**config.mk**
```make
export PLATFORM = ihp-sg13g2
export DESIGN_NAME = bcd_scan_counter_flat
export DESIGN_NICKNAME = d
export VERILOG_FILES = /design/src/rtl/bcd_scan_counter_if.sv /design/src/rtl/bcd_scan_counter.sv /design/src/flat_wrapper.sv
export SDC_FILE = /design/constraint.sdc
export NUM_CORES = 1
export LEC_CHECK = 0
export BUFFER_PORTS_ARGS = -buffer_cell sg13g2_buf_2
export CAP_MARGIN = 20
export CORE_MARGIN = 22
export CORE_UTILIZATION = 62
export CTS_BUF_LIST = sg13g2_buf_4 sg13g2_buf_8
export CTS_CLUSTER_DIAMETER = 80
export DETAILED_ROUTE_END_ITERATION = 6
export PLACE_DENSITY = 0.83
export SLEW_MARGIN = 15
export SYNTH_ARGS = -nofsm -noshare
export SYNTH_HDL_FRONTEND = slang
export SYNTH_SLANG_ARGS = --single-unit
```
**constraint.sdc**
```tcl
create_clock -name clk -period 1.5 [get_ports clk]
set_clock_uncertainty 0.1 [all_clocks]
set_input_delay 0.3 -clock clk [delete_from_list [all_inputs] [get_ports clk]]
set_output_delay 0.3 -clock clk [all_outputs]
set_load 0.01 [all_outputs]
```
**src/rtl/bcd_scan_counter_if.sv**
```systemverilog
// Control and display bus of the BCD scan counter: count controls in, scanned digit out.
// The master drives en/up/clear; the slave (the counter) drives the display-side signals.
interface bcd_scan_counter_if;
    logic        en;
    logic        up;
    logic        clear;
    logic [3:0]  bcd;
    logic [3:0]  digit_sel;
    logic [15:0] count_val;
    logic        wrap;

    modport master (
        output en, up, clear,
        input  bcd, digit_sel, count_val, wrap
    );

    modport slave (
        input  en, up, clear,
        output bcd, digit_sel, count_val, wrap
    );
endinterface

```
**src/rtl/bcd_scan_counter.sv**
```systemverilog
// 4-digit BCD up/down counter with a free-running digit scanner for a multiplexed display.
// Optional feature: define LEADING_ZERO_BLANK_EN to blank leading-zero digits via digit_sel.
module bcd_scan_counter #(
    parameter int unsigned CLK_DIV  = 50_000_000,
    parameter int unsigned SCAN_DIV = 50_000
) (
    input  logic               clk,
    input  logic               rst,
    bcd_scan_counter_if.slave  cnt_io
);

    localparam int CNT_W  = (CLK_DIV  > 1) ? $clog2(CLK_DIV)  : 1;
    localparam int SCAN_W = (SCAN_DIV > 1) ? $clog2(SCAN_DIV) : 1;

    localparam logic [CNT_W-1:0]  CNT_LAST  = CNT_W'(CLK_DIV - 1);
    localparam logic [SCAN_W-1:0] SCAN_LAST = SCAN_W'(SCAN_DIV - 1);

    // Index 3 is the most significant digit, so the packed value is {d3,d2,d1,d0}.
    typedef logic [3:0][3:0] digits_t;

    typedef struct packed {
        digits_t digits;
        logic    wrap;
    } step_t;

    // One BCD count step; the carry/borrow surviving past d3 is the wrap.
    function automatic step_t bcd_step(input digits_t cur, input logic count_up);
        step_t res;
        logic  carry;
        res.digits = cur;
        res.wrap   = 1'b0;
        carry      = 1'b1;
        for (int i = 0; i < 4; i++) begin
            if (carry) begin
                if (count_up) begin
                    if (cur[i] >= 4'd9) begin
                        res.digits[i] = 4'd0;
                    end else begin
                        res.digits[i] = cur[i] + 4'd1;
                        carry         = 1'b0;
                    end
                end else begin
                    if (cur[i] == 4'd0) begin
                        res.digits[i] = 4'd9;
                    end else begin
                        res.digits[i] = cur[i] - 4'd1;
                        carry         = 1'b0;
                    end
                end
            end
        end
        res.wrap = carry;
        return res;
    endfunction

    logic [CNT_W-1:0]  cnt_pre_q, cnt_pre_d;
    logic [SCAN_W-1:0] scan_pre_q, scan_pre_d;
    logic [1:0]        scan_idx_q, scan_idx_d;
    digits_t           digits_q, digits_d;
    logic              wrap_q, wrap_d;

    logic              tick;
    logic              scan_last;
    step_t             nxt;

    assign tick      = (cnt_pre_q == CNT_LAST) && cnt_io.en;
    assign scan_last = (scan_pre_q == SCAN_LAST);
    assign nxt       = bcd_step(digits_q, cnt_io.up);

    // Count path: clear beats a simultaneous tick; the prescaler only moves while enabled.
    always_comb begin
        // NOTE: every output of a combinational block gets a default first, otherwise
        // any path that skips an assignment infers a latch.
        cnt_pre_d = cnt_pre_q;
        digits_d  = digits_q;
        wrap_d    = 1'b0;
        if (cnt_io.clear) begin
            cnt_pre_d = '0;
            digits_d  = '0;
        end else if (cnt_io.en) begin
            if (tick) begin
                cnt_pre_d = '0;
                digits_d  = nxt.digits;
                wrap_d    = nxt.wrap;
            end else begin
                cnt_pre_d = cnt_pre_q + CNT_W'(1);
            end
        end
    end

    // Scan path: free-running, untouched by en, up or clear.
    always_comb begin
        scan_pre_d = scan_pre_q + SCAN_W'(1);
        scan_idx_d = scan_idx_q;
        if (scan_last) begin
            scan_pre_d = '0;
            scan_idx_d = scan_idx_q + 2'd1;
        end
    end

    always_ff @(posedge clk) begin
        // NOTE: sequential state uses non-blocking assignments so every register samples
        // the pre-edge values, independent of statement order.
        if (rst) begin
            cnt_pre_q  <= '0;
            scan_pre_q <= '0;
            scan_idx_q <= 2'd0;
            digits_q   <= '0;
            wrap_q     <= 1'b0;
        end else begin
            cnt_pre_q  <= cnt_pre_d;
            scan_pre_q <= scan_pre_d;
            scan_idx_q <= scan_idx_d;
            digits_q   <= digits_d;
            wrap_q     <= wrap_d;
        end
    end

    logic [3:0] sel_onehot;
    logic [3:0] blank;

    assign sel_onehot = 4'b0001 << scan_idx_q;

`ifdef LEADING_ZERO_BLANK_EN
    // A digit is a leading zero when it and every more-significant digit are zero.
    always_comb begin
        blank    = 4'b0000;
        blank[3] = (digits_q[3] == 4'd0);
        blank[2] = blank[3] && (digits_q[2] == 4'd0);
        blank[1] = blank[2] && (digits_q[1] == 4'd0);
        blank[0] = 1'b0;
    end
`else
    assign blank = 4'b0000;
`endif

    assign cnt_io.bcd       = digits_q[scan_idx_q];
    assign cnt_io.digit_sel = blank[scan_idx_q] ? 4'b0000 : sel_onehot;
    assign cnt_io.count_val = digits_q;
    assign cnt_io.wrap      = wrap_q;

endmodule
```
**src/flat_wrapper.sv**
```systemverilog
// flat-port wrapper written by rule: the top's interface ports become plain ports
module bcd_scan_counter_flat 
#(
    parameter int unsigned CLK_DIV  = 50_000_000,
    parameter int unsigned SCAN_DIV = 50_000
)
  (clk, rst, cnt_io_en, cnt_io_up, cnt_io_clear, cnt_io_bcd, cnt_io_digit_sel, cnt_io_count_val, cnt_io_wrap);
  bcd_scan_counter_if cnt_io_i ();
  input  logic clk;
  input  logic rst;
  input wire logic [$bits(cnt_io_i.en)-1:0] cnt_io_en;
  input wire logic [$bits(cnt_io_i.up)-1:0] cnt_io_up;
  input wire logic [$bits(cnt_io_i.clear)-1:0] cnt_io_clear;
  output wire logic [$bits(cnt_io_i.bcd)-1:0] cnt_io_bcd;
  output wire logic [$bits(cnt_io_i.digit_sel)-1:0] cnt_io_digit_sel;
  output wire logic [$bits(cnt_io_i.count_val)-1:0] cnt_io_count_val;
  output wire logic [$bits(cnt_io_i.wrap)-1:0] cnt_io_wrap;
  assign cnt_io_i.en = cnt_io_en;
  assign cnt_io_i.up = cnt_io_up;
  assign cnt_io_i.clear = cnt_io_clear;
  assign cnt_io_bcd = cnt_io_i.bcd;
  assign cnt_io_digit_sel = cnt_io_i.digit_sel;
  assign cnt_io_count_val = cnt_io_i.count_val;
  assign cnt_io_wrap = cnt_io_i.wrap;
  bcd_scan_counter #(.CLK_DIV(CLK_DIV), .SCAN_DIV(SCAN_DIV)) u_core (.clk(clk), .rst(rst), .cnt_io(cnt_io_i));
endmodule
```
# Yosys cells after proc, flatten, opt, wreduce, memory -nomap -nowiden
# Index checks and enable logic that the tools add are counted.
# Widths: inputs -> output; s select.
classes:
  n_addsub: 11
  n_lt_le_gt_ge: 5
  eq_ne: 2
  shifts: 1
  n_mux: 32
  bitwise: 3
  n_reduce_logical: 12
op_table:
  columns: ["operator", "count"]
  rows:
  - ["$mux 4", 14]
  - ["$add 26x1->26 const B", 1]
  - ["$eq 26x26->1 const B", 1]
  - ["$mux 26", 1]
  - ["$add 16x1->16 const B", 1]
  - ["$add 4x1->4 const B", 4]
  - ["$eq 16x16->1 const B", 1]
  - ["$ge 4x4->1 const B", 4]
  - ["$logic_not 4->1", 4]
  - ["$sub 4x1->4 const B", 4]
  - ["$mux 1", 15]
  - ["$reduce_and 3->1", 3]
  - ["$bmux 4 s2", 1]
  - ["$reduce_or 5->1", 1]
  - ["$reduce_or 2->1", 2]
  - ["$shl 1x2->4 const A", 1]
  - ["$lt 2x3->1 const B", 1]
  - ["$not 1->1", 3]
  - ["$add 2x1->2 const B", 1]
  - ["$bmux 1 s2", 1]
  - ["$reduce_and 2->1", 1]
  - ["$logic_and 1x1->1", 1]
word_totals:
  ff_bits: 61
  inputBits: 5
  out_inout_bits: 25
  word_cells: 74

# Logic depth before layout (Yosys ltp)
# Gate-level depths: netlist of run 1.
logic_depth:
  word_depth: 7
  depth_mapped: 9
  ltp_nobuf: 5

# Worst setup path after synthesis of run 1
# OpenSTA, ideal clock, no wires.
synth_timing:
  path_kind: "input to register"
  from: "in cnt_io_en"
  to: "reg u_core.digits_q (netlist bit u_core.cnt_io.count_val[12])"
  setup_ns: 0.118
  arrival_time_ns: 1.220
  required_time_ns: 1.282
  setup_slack_ns: 0.062
  path_stages: 7
  n_path_buf: 2
  path_cell_list: "buf_4 -> nor2b_1 -> nand4_1 -> nor4_2 -> nand3_1 -> buf_4 -> mux2_1"
synth_via:
  elab_chain_cells: 2
synth_lines:
  columns: ["element", "line_no", "source"]
  rows:
  - ["from (decl)", "flat_wrapper.sv:11", "input wire logic [$bits(cnt_io_i.en)-1:0] cnt_io_en;"]
  - ["$logic_and 1x1->1", "bcd_scan_counter.sv:66", "assign tick = (cnt_pre_q == CNT_LAST) && cnt_io.en;"]
  - ["$reduce_and 3->1 (no source line) (*)", null, null]
  - ["to (signal assigned)", "bcd_scan_counter.sv:114", "digits_q <= digits_d;"]
  - ["to (decl)", "bcd_scan_counter.sv:59", "digits_t digits_q, digits_d;"]
# Mark *: on every way between the ends. The rest lies on a longest branch, timed or not.
# A chain may end at the register's enable or synchronous reset.

# Worst setup path in the final report of run 1
layout_timing:
  from: "reg u_core.cnt_pre_q[6]"
  to: "reg u_core.digits_q (netlist bit u_core.cnt_io.count_val[3])"
layout_via:
  elab_chain_cells: 3
layout_lines:
  columns: ["element", "line_no", "source"]
  rows:
  - ["from (decl)", "bcd_scan_counter.sv:56", "logic [CNT_W-1:0] cnt_pre_q, cnt_pre_d;"]
  - ["from (signal assigned)", "bcd_scan_counter.sv:111", "cnt_pre_q <= cnt_pre_d;"]
  - ["$eq 26x26->1", "bcd_scan_counter.sv:66", null]
  - ["$logic_and 1x1->1", "bcd_scan_counter.sv:66", null]
  - ["$reduce_and 2->1 (no source line)", null, null]
# Every way passes these cells.

==> impl_results.md, run 1 <==
* Global route total overflow at 0
* Post-route insts no fill at 614
* Global-route wire length before repair at 21.2 mm
* Final setup violation count at 0
* Average routed wire per standard cell at 21.2 µm
* Number of placed instances, taps included at 586
* Worst-skew pair later-pin latency at 0.33 ns
* Area of the multi-input gates at 3800 µm²
* Filler cell count in the final layout at 528
* Hold violation total from the final report at 0
* Io pins at 30
* Crit path arrival time at 1.55 ns
* Synthesized-area fraction occupied by and/or/nand/nor cells at 32.8%
* Fraction of synthesized area in multiplexers at 4.35%
* Worst path required time at 1.60 ns
* Via count of the first global-routing pass at 3575
* Compound-gate portion of the synthesized area at 7.85%
* Post-detailed-routing wire length at 13.0 mm
* Pins over their fanout limit at 1
* Violated checks: fanout limit
* PD cells at 422 nW/µm²
* Number of vias after detailed routing at 3739
* Top area cells in the synthesized netlist: sg13g2_dfrbpq_1 41%, sg13g2_nor2_1 6.6%, sg13g2_xor2_1 4.4%, sg13g2_nand3_1 3.5%, sg13g2_o21ai_1 3.5%
* Maximum number of pins on one net before global-route repair at 17
* Length of the first detailed-routing pass in iterations at 4
* Clock sink count at 61
* Mean instance size in the synthesized netlist at 14.9 µm²
* Maximum capacitance violations at 0
* Cell at the root of the clock tree: sg13g2_buf_4
* Worst ir drop on vdd at 6590 µV
* Synthesis-stage register bit count at 61
* Final net count at 618
* Area occupied by registers at 2990 µm²
* Achievable Freq at 0.688 GHz
* Number of antenna diodes at 0
* Relative max-transition margin at 87.7%
* Origin of the critical flop-to-flop path: u_core.cnt_pre_q[6]$_SDFFE_PP0P_
* Pins over their slew limit at 0
* Clock-pin slew on the worst setup and hold paths at 0.03 ns
* Initial antenna violation count at 0
* Main combinational cell family by area after synthesis: simple AND/OR/NAND/NOR gates
* Summed area of non-filler cells in the final layout at 8510 µm²
* Die outline area at 23200 µm²
* Distinct cell type count of the synthesized netlist at 33
* Measured slew at the worst slew-check pin at 0.309 ns
* Worst-case clock buffer depth at 2
* Post-Synthesis Cells at 487
* Final HPWL from detailed placement at 9.66 mm
* Most common cell after layout, fill and taps aside: sg13g2_nor2_1
* Biggest fanout along the worst timing path at 6
* Worst setup path startpoint: u_core.cnt_pre_q[6]$_SDFFE_PP0P_
* Result of the run: complete, but fails checks
* Fraction of final layout cells with drive strength greater than 1 at 11.7%
* Yosys warning count at 1
* Post-synthesis share of cell area spent on xor and xnor gates at 7.20%
* Post-synth top flop: sg13g2_dfrbpq_1
* Worst hold path startpoint: cnt_io_en
* Initial detailed-routing violation count at 284
* Total number of tap cells at 0
* Seq/Total Area, Yosys at 41.2%
* Cell type with the highest aggregate area in the netlist: sg13g2_dfrbpq_1
* Placed Instance Area at 7980 µm²
* Hold/Removal Path Class: input pin to register
* Tot GR Track Use at 7.84%
* Vias per inst at 6.09
* Highest-count cells in the layout ignoring fill and taps: 65 x sg13g2_nor2_1, 61 x sg13g2_tiehi, 60 x sg13g2_dfrbpq_1
* RSZ-0062 raised after global routing: true
* Port Buf Inserts at 29
* Final RePlAce weighted congestion at 0.534
* Fraction of post-synthesis cell area in the top cell type by area at 41.2%
* Htree depth at 4
* Area Overhead vs Synth at 17.2%
* Syn Std Cell Area at 7260 µm²
* Critical Path Start Type: register
* Post-layout minimum cycle time at 1.45 ns
* Kind of end point of the critical path: register
* Path type of the worst setup path: register to register
* Site Rows at 28
* Post-route DRC at 0
* Area of the placeable core at 11400 µm²
* Remaining antenna violation count after routing at 0
* Die X at 152 µm
* Initial Util at 63.5%
* CTS tree: done
* Number of buffers created by CTS at 17
* Cell leakage power at 226 nW
* Vert. Die Dim at 152 µm
* Period utilisation layout at 96.9%
==> cells by family after synthesis <==
family	after synthesis
AO/OA/AOI/OAI	58
XOR/XNOR	36
buffers and inverters	58
flip-flops	61
multiplexers	13
other	1
AND/OR/NAND/NOR	260
==> sequential cells by signal (all words and copies together), names as in the netlist <==
signal	count
u_core.cnt_io.count_val	16
u_core.scan_pre_q	16
u_core.scan_idx_q	2
u_core.cnt_io.wrap	1
u_core.cnt_pre_q	26
==> where the power goes <==
part	switching, mW	internal (mW)	total, mW
clock network	0.470	0.808	1.28
registers	0.00507	2.21	2.22
logic	0.0679	0.0326	0.101
==> synth_stat cells, drive strengths merged (10+ instances only) <==
cell and count:
nand2b 14, nor2b 15, a21oi 19, xor2 22, nand2 34, nor2 66
nand4 21, dfrbpq 61, and2 14, xnor2 14, nor3 17, or2 10
inv 13, nor4 13, nand3 28, buf 45, o21ai 28
==> worst max-delay path: stages (launching register included) <==
cell and delay [ns]:
sg13g2_dfrbpq_1 0.22, sg13g2_nand4_1 0.15, sg13g2_buf_2 0.14, sg13g2_or2_1 0.14, sg13g2_nor4_2 0.16, sg13g2_buf_2 0.15
sg13g2_buf_1 0.10, sg13g2_a21oi_1 0.07, sg13g2_a21oi_1 0.09
==> path summary, 6_finish.rpt <==
| path | endpoint | cells past startpoint | slack, ns |
|---|---|---|---|
| worst max-delay path | u_core.cnt_io.count_val[3]$_SDFFE_PP0P_ | 8 | 0.05 |
| worst min register to register | u_core.scan_pre_q[0]$_SDFF_PP0_ | 1 | 0.22 |
| worst min-delay path | u_core.cnt_io.wrap$_SDFF_PP0_ | 3 | 0.1 |
| worst max register to register | u_core.cnt_io.count_val[3]$_SDFFE_PP0P_ | 8 | 0.05 |
==> metrics by stage <==
| step | total power [mW] | hold slack (ns) | worst slack (ns) | utilization (%) | TNS, ns |
|---|---|---|---|---|---|
| 6_report | 3.59 | 0.0975 | 0.0459 | 74.4 | 0 |
| 5_1_grt | 3.70 | 0.0689 | -0.0396 | 74.4 | -0.234 |
| 4_1_cts | 3.62 | 0.0834 | 0.00515 | 73.5 | 0 |
| 3_5_place_dp | 2.33 | 0.207 | -0.0460 | 69.8 | -0.0463 |
| 3_3_place_gp | 2.33 | 0.178 | 0.0276 | 69.8 | 0 |
| 2_1_floorplan | 2.31 | 0.183 | 0.0624 | - | 0 |
==> final cells by class <==
class / count / share of cell area, %
multi-input cells: 367 / 44.7
flip-flops and latches: 61 / 35.1
repair buffers: 92 / 9.36
tie cells: 61 / 5.20
clock buffers: 17 / 4.61
inverters: 13 / 0.832
clock inverters: 3 / 0.192
==> routing by layer <==
layer	routed length (µm)	track usage, %	vias up
Metal1	-	-	1915
Metal2	6710	20.2	1694
Metal3	5600	12.0	128
Metal4	687	0.177	2
Metal5	11	0	-
==> repair_timing <==
item | 4_1_cts | 5_1_grt
hold endpoints to repair | 1 | 0
setup buffers | 0 | 7
hold buffers | 1 | 0
gates resized for setup | 0 | 14
endpoints found under the setup margin | 0 | 35
Power figures use the tool's default switching activity.
==> run 2, diff against run 1 <==
Settings changed: CORE_ASPECT_RATIO set to 0.75.
==> impl_results.md, run 2 (synthesis results as in run 1) <==
* Result of the run: complete, but fails checks
* Violated checks: fanout limit
* Hold violation total from the final report at 0
* Remaining antenna violation count after routing at 0
* Worst path required time at 1.10 ns
* Setup slack of the worst register-to-register path at 0.08 ns
* Highest-count cells in the layout ignoring fill and taps: 64 x sg13g2_nor2_1, 61 x sg13g2_tiehi, 58 x sg13g2_dfrbpq_1
* Tot GR Track Use at 8.08%
* Pins over their slew limit at 0
* Overall power consumption at 3.61 mW
* Biggest fanout along the worst timing path at 8
* Maximum number of pins on one net before global-route repair at 17
* Area of the multi-input gates at 3810 µm²
* Initial detailed-routing violation count at 344
* Initial Util at 64.1%
* Final RePlAce weighted congestion at 0.506
* Pins over their fanout limit at 1
* Port Buf Inserts at 29
* Relative max-transition margin at 87.7%
* Die X at 169 µm
* Period utilisation layout at 95.8%
* Clock-pin slew on the worst setup and hold paths at 0.03 ns
* Measured slew at the worst slew-check pin at 0.309 ns
* Clock sink count at 61
* Achievable Freq at 0.696 GHz
* Via count of the first global-routing pass at 3676
* Origin of the critical flop-to-flop path: u_core.cnt_pre_q[9]$_SDFFE_PP0P_
* Io pins at 30
* Site Rows at 24
* Initial antenna violation count at 0
* Average routed wire per standard cell at 23.0 µm
* Top reg by flops: u_core.cnt_pre_q
* Global route total overflow at 0
* Htree depth at 4
* Hold path endpoint: u_core.cnt_io.wrap$_SDFF_PP0_
* Final setup violation count at 0
* Number of placed instances, taps included at 588
* Worst Hold Margin at 0.166 ns
* Area of the placeable core at 11300 µm²
* Post-layout minimum cycle time at 1.44 ns
* Cell at the root of the clock tree: sg13g2_buf_4
* Number of vias after detailed routing at 3744
* Max FFs per register at 26
* Fraction of final layout cells with drive strength greater than 1 at 12.2%
* Biggest cell delay along the critical path at 0.26 ns
* R2r worst-path depth at 5
* Most repeated library cell on the critical path: sg13g2_buf_2
* Number of buffers created by CTS at 17
* Area Overhead vs Synth at 17.4%
* Vert. Die Dim at 138 µm
* Worst Hold Depth at 4
* Hold buffer count at cts at 0
* Crit path arrival time at 1.04 ns
* Final HPWL from detailed placement at 10.7 mm
* Total number of tap cells at 0
* Kind of end point of the critical path: output port
* Cell leakage power at 220 nW
* Worst setup path startpoint: u_core.cnt_io.count_val[13]$_SDFFE_PP0P_
* Most common cell after layout, fill and taps aside: sg13g2_nor2_1
* Worst-skew pair later-pin latency at 0.33 ns
* Worst-case clock buffer depth at 2
* PD cells at 423 nW/µm²
* Post-route insts no fill at 614
* Critical Path Start Type: register
* Filler cell count in the final layout at 495
* Global-route wire length before repair at 22.0 mm
* Final net count at 618
* Vias per inst at 6.10
* Maximum capacitance violations at 0
* Post-route DRC at 0
* Worst hold path startpoint: cnt_io_clear
* Number of antenna diodes at 0
* Slowest-stage cell, CP: sg13g2_dfrbpq_1
* Post-detailed-routing wire length at 14.1 mm
* Length of the first detailed-routing pass in iterations at 5
* Path type of the worst setup path: register to output port
* Hold/Removal Path Class: input pin to register
* Sum of negative setup slack at 0 ns
* Die outline area at 23300 µm²
* Endpoint of the most critical register-to-register path: u_core.cnt_pre_q[17]$_SDFFE_PP0P_
* Area occupied by registers at 2990 µm²
* CTS tree: done
* Worst ir drop on vdd at 6280 µV
* Worst path cell trace: buf_2 -> mux4_1 -> buf_2
[run 2: cell types whose count changed in the layout (fill, tap and decap cells not counted), moves of 2 or more]
cell             delta
sg13g2_buf_2        -2
sg13g2_dfrbpq_2     +2
sg13g2_buf_1        +2
sg13g2_dfrbpq_1     -2
[run 2: power breakdown]
part	switching (mW)	total, mW	internal (mW)
Clock	0.474	1.28	0.809
Sequential	0.00523	2.22	2.21
Combinational	0.0720	0.107	0.0347
[run 2: metal layers]
layer / vias up / track usage (%) / wire, µm
Metal4: 9 / 0.134 / 678
Metal3: 158 / 12.9 / 6200
Metal2: 1659 / 20.1 / 7190
Metal1: 1918 / - / -
Metal5: - / 0 / 47
[run 2: area by class of cell]
type,instances,area share (%)
Tie cell,61,5.20
Multi-Input combinational cell,367,44.8
Clock inverter,3,0.192
Clock buffer,17,4.60
Timing Repair Buffer,92,9.28
Sequential cell,61,35.1
Inverter,13,0.830
[run 2: timing repair]
item | in CTS | in global routing
setup buffers | 0 | 6
endpoints found under the setup margin | 0 | 36
resized for setup | 0 | 16
[run 2: how the worst max path moves through the flow]
stage,cells past startpoint,slack [ns],end
4_1_cts,7,0.01,u_core.cnt_io.count_val[8]$_SDFFE_PP0P_
3_5_place_dp,7,0.0006,u_core.cnt_io.count_val[9]$_SDFFE_PP0P_
2_1_floorplan,7,0.06,u_core.cnt_io.count_val[12]$_SDFFE_PP0P_
3_3_place_gp,7,0.04,u_core.cnt_io.count_val[9]$_SDFFE_PP0P_
6_report,3,0.06,cnt_io_bcd[1]
5_1_grt,7,-0.003,u_core.cnt_pre_q[17]$_SDFFE_PP0P_
[run 2: per-stage QoR]
stage | worst slack [ns] | util, % | instance area [µm²]
CTS | 0.0149 | 74.3 | 8420
global placement | 0.0365 | 70.7 | 8010
detailed placement | 0.000567 | 70.7 | 8010
finish | 0.0629 | 75.3 | 8520
global route | -0.00304 | 75.3 | 8520
floorplan | 0.0624 | - | 7690
[run 2: worst max-delay path: cells and delay by family, from the launching register on]
kind	cells	cell delay (ns)
flops	1	0.26
buf+inv	2	0.25
mux	1	0.19
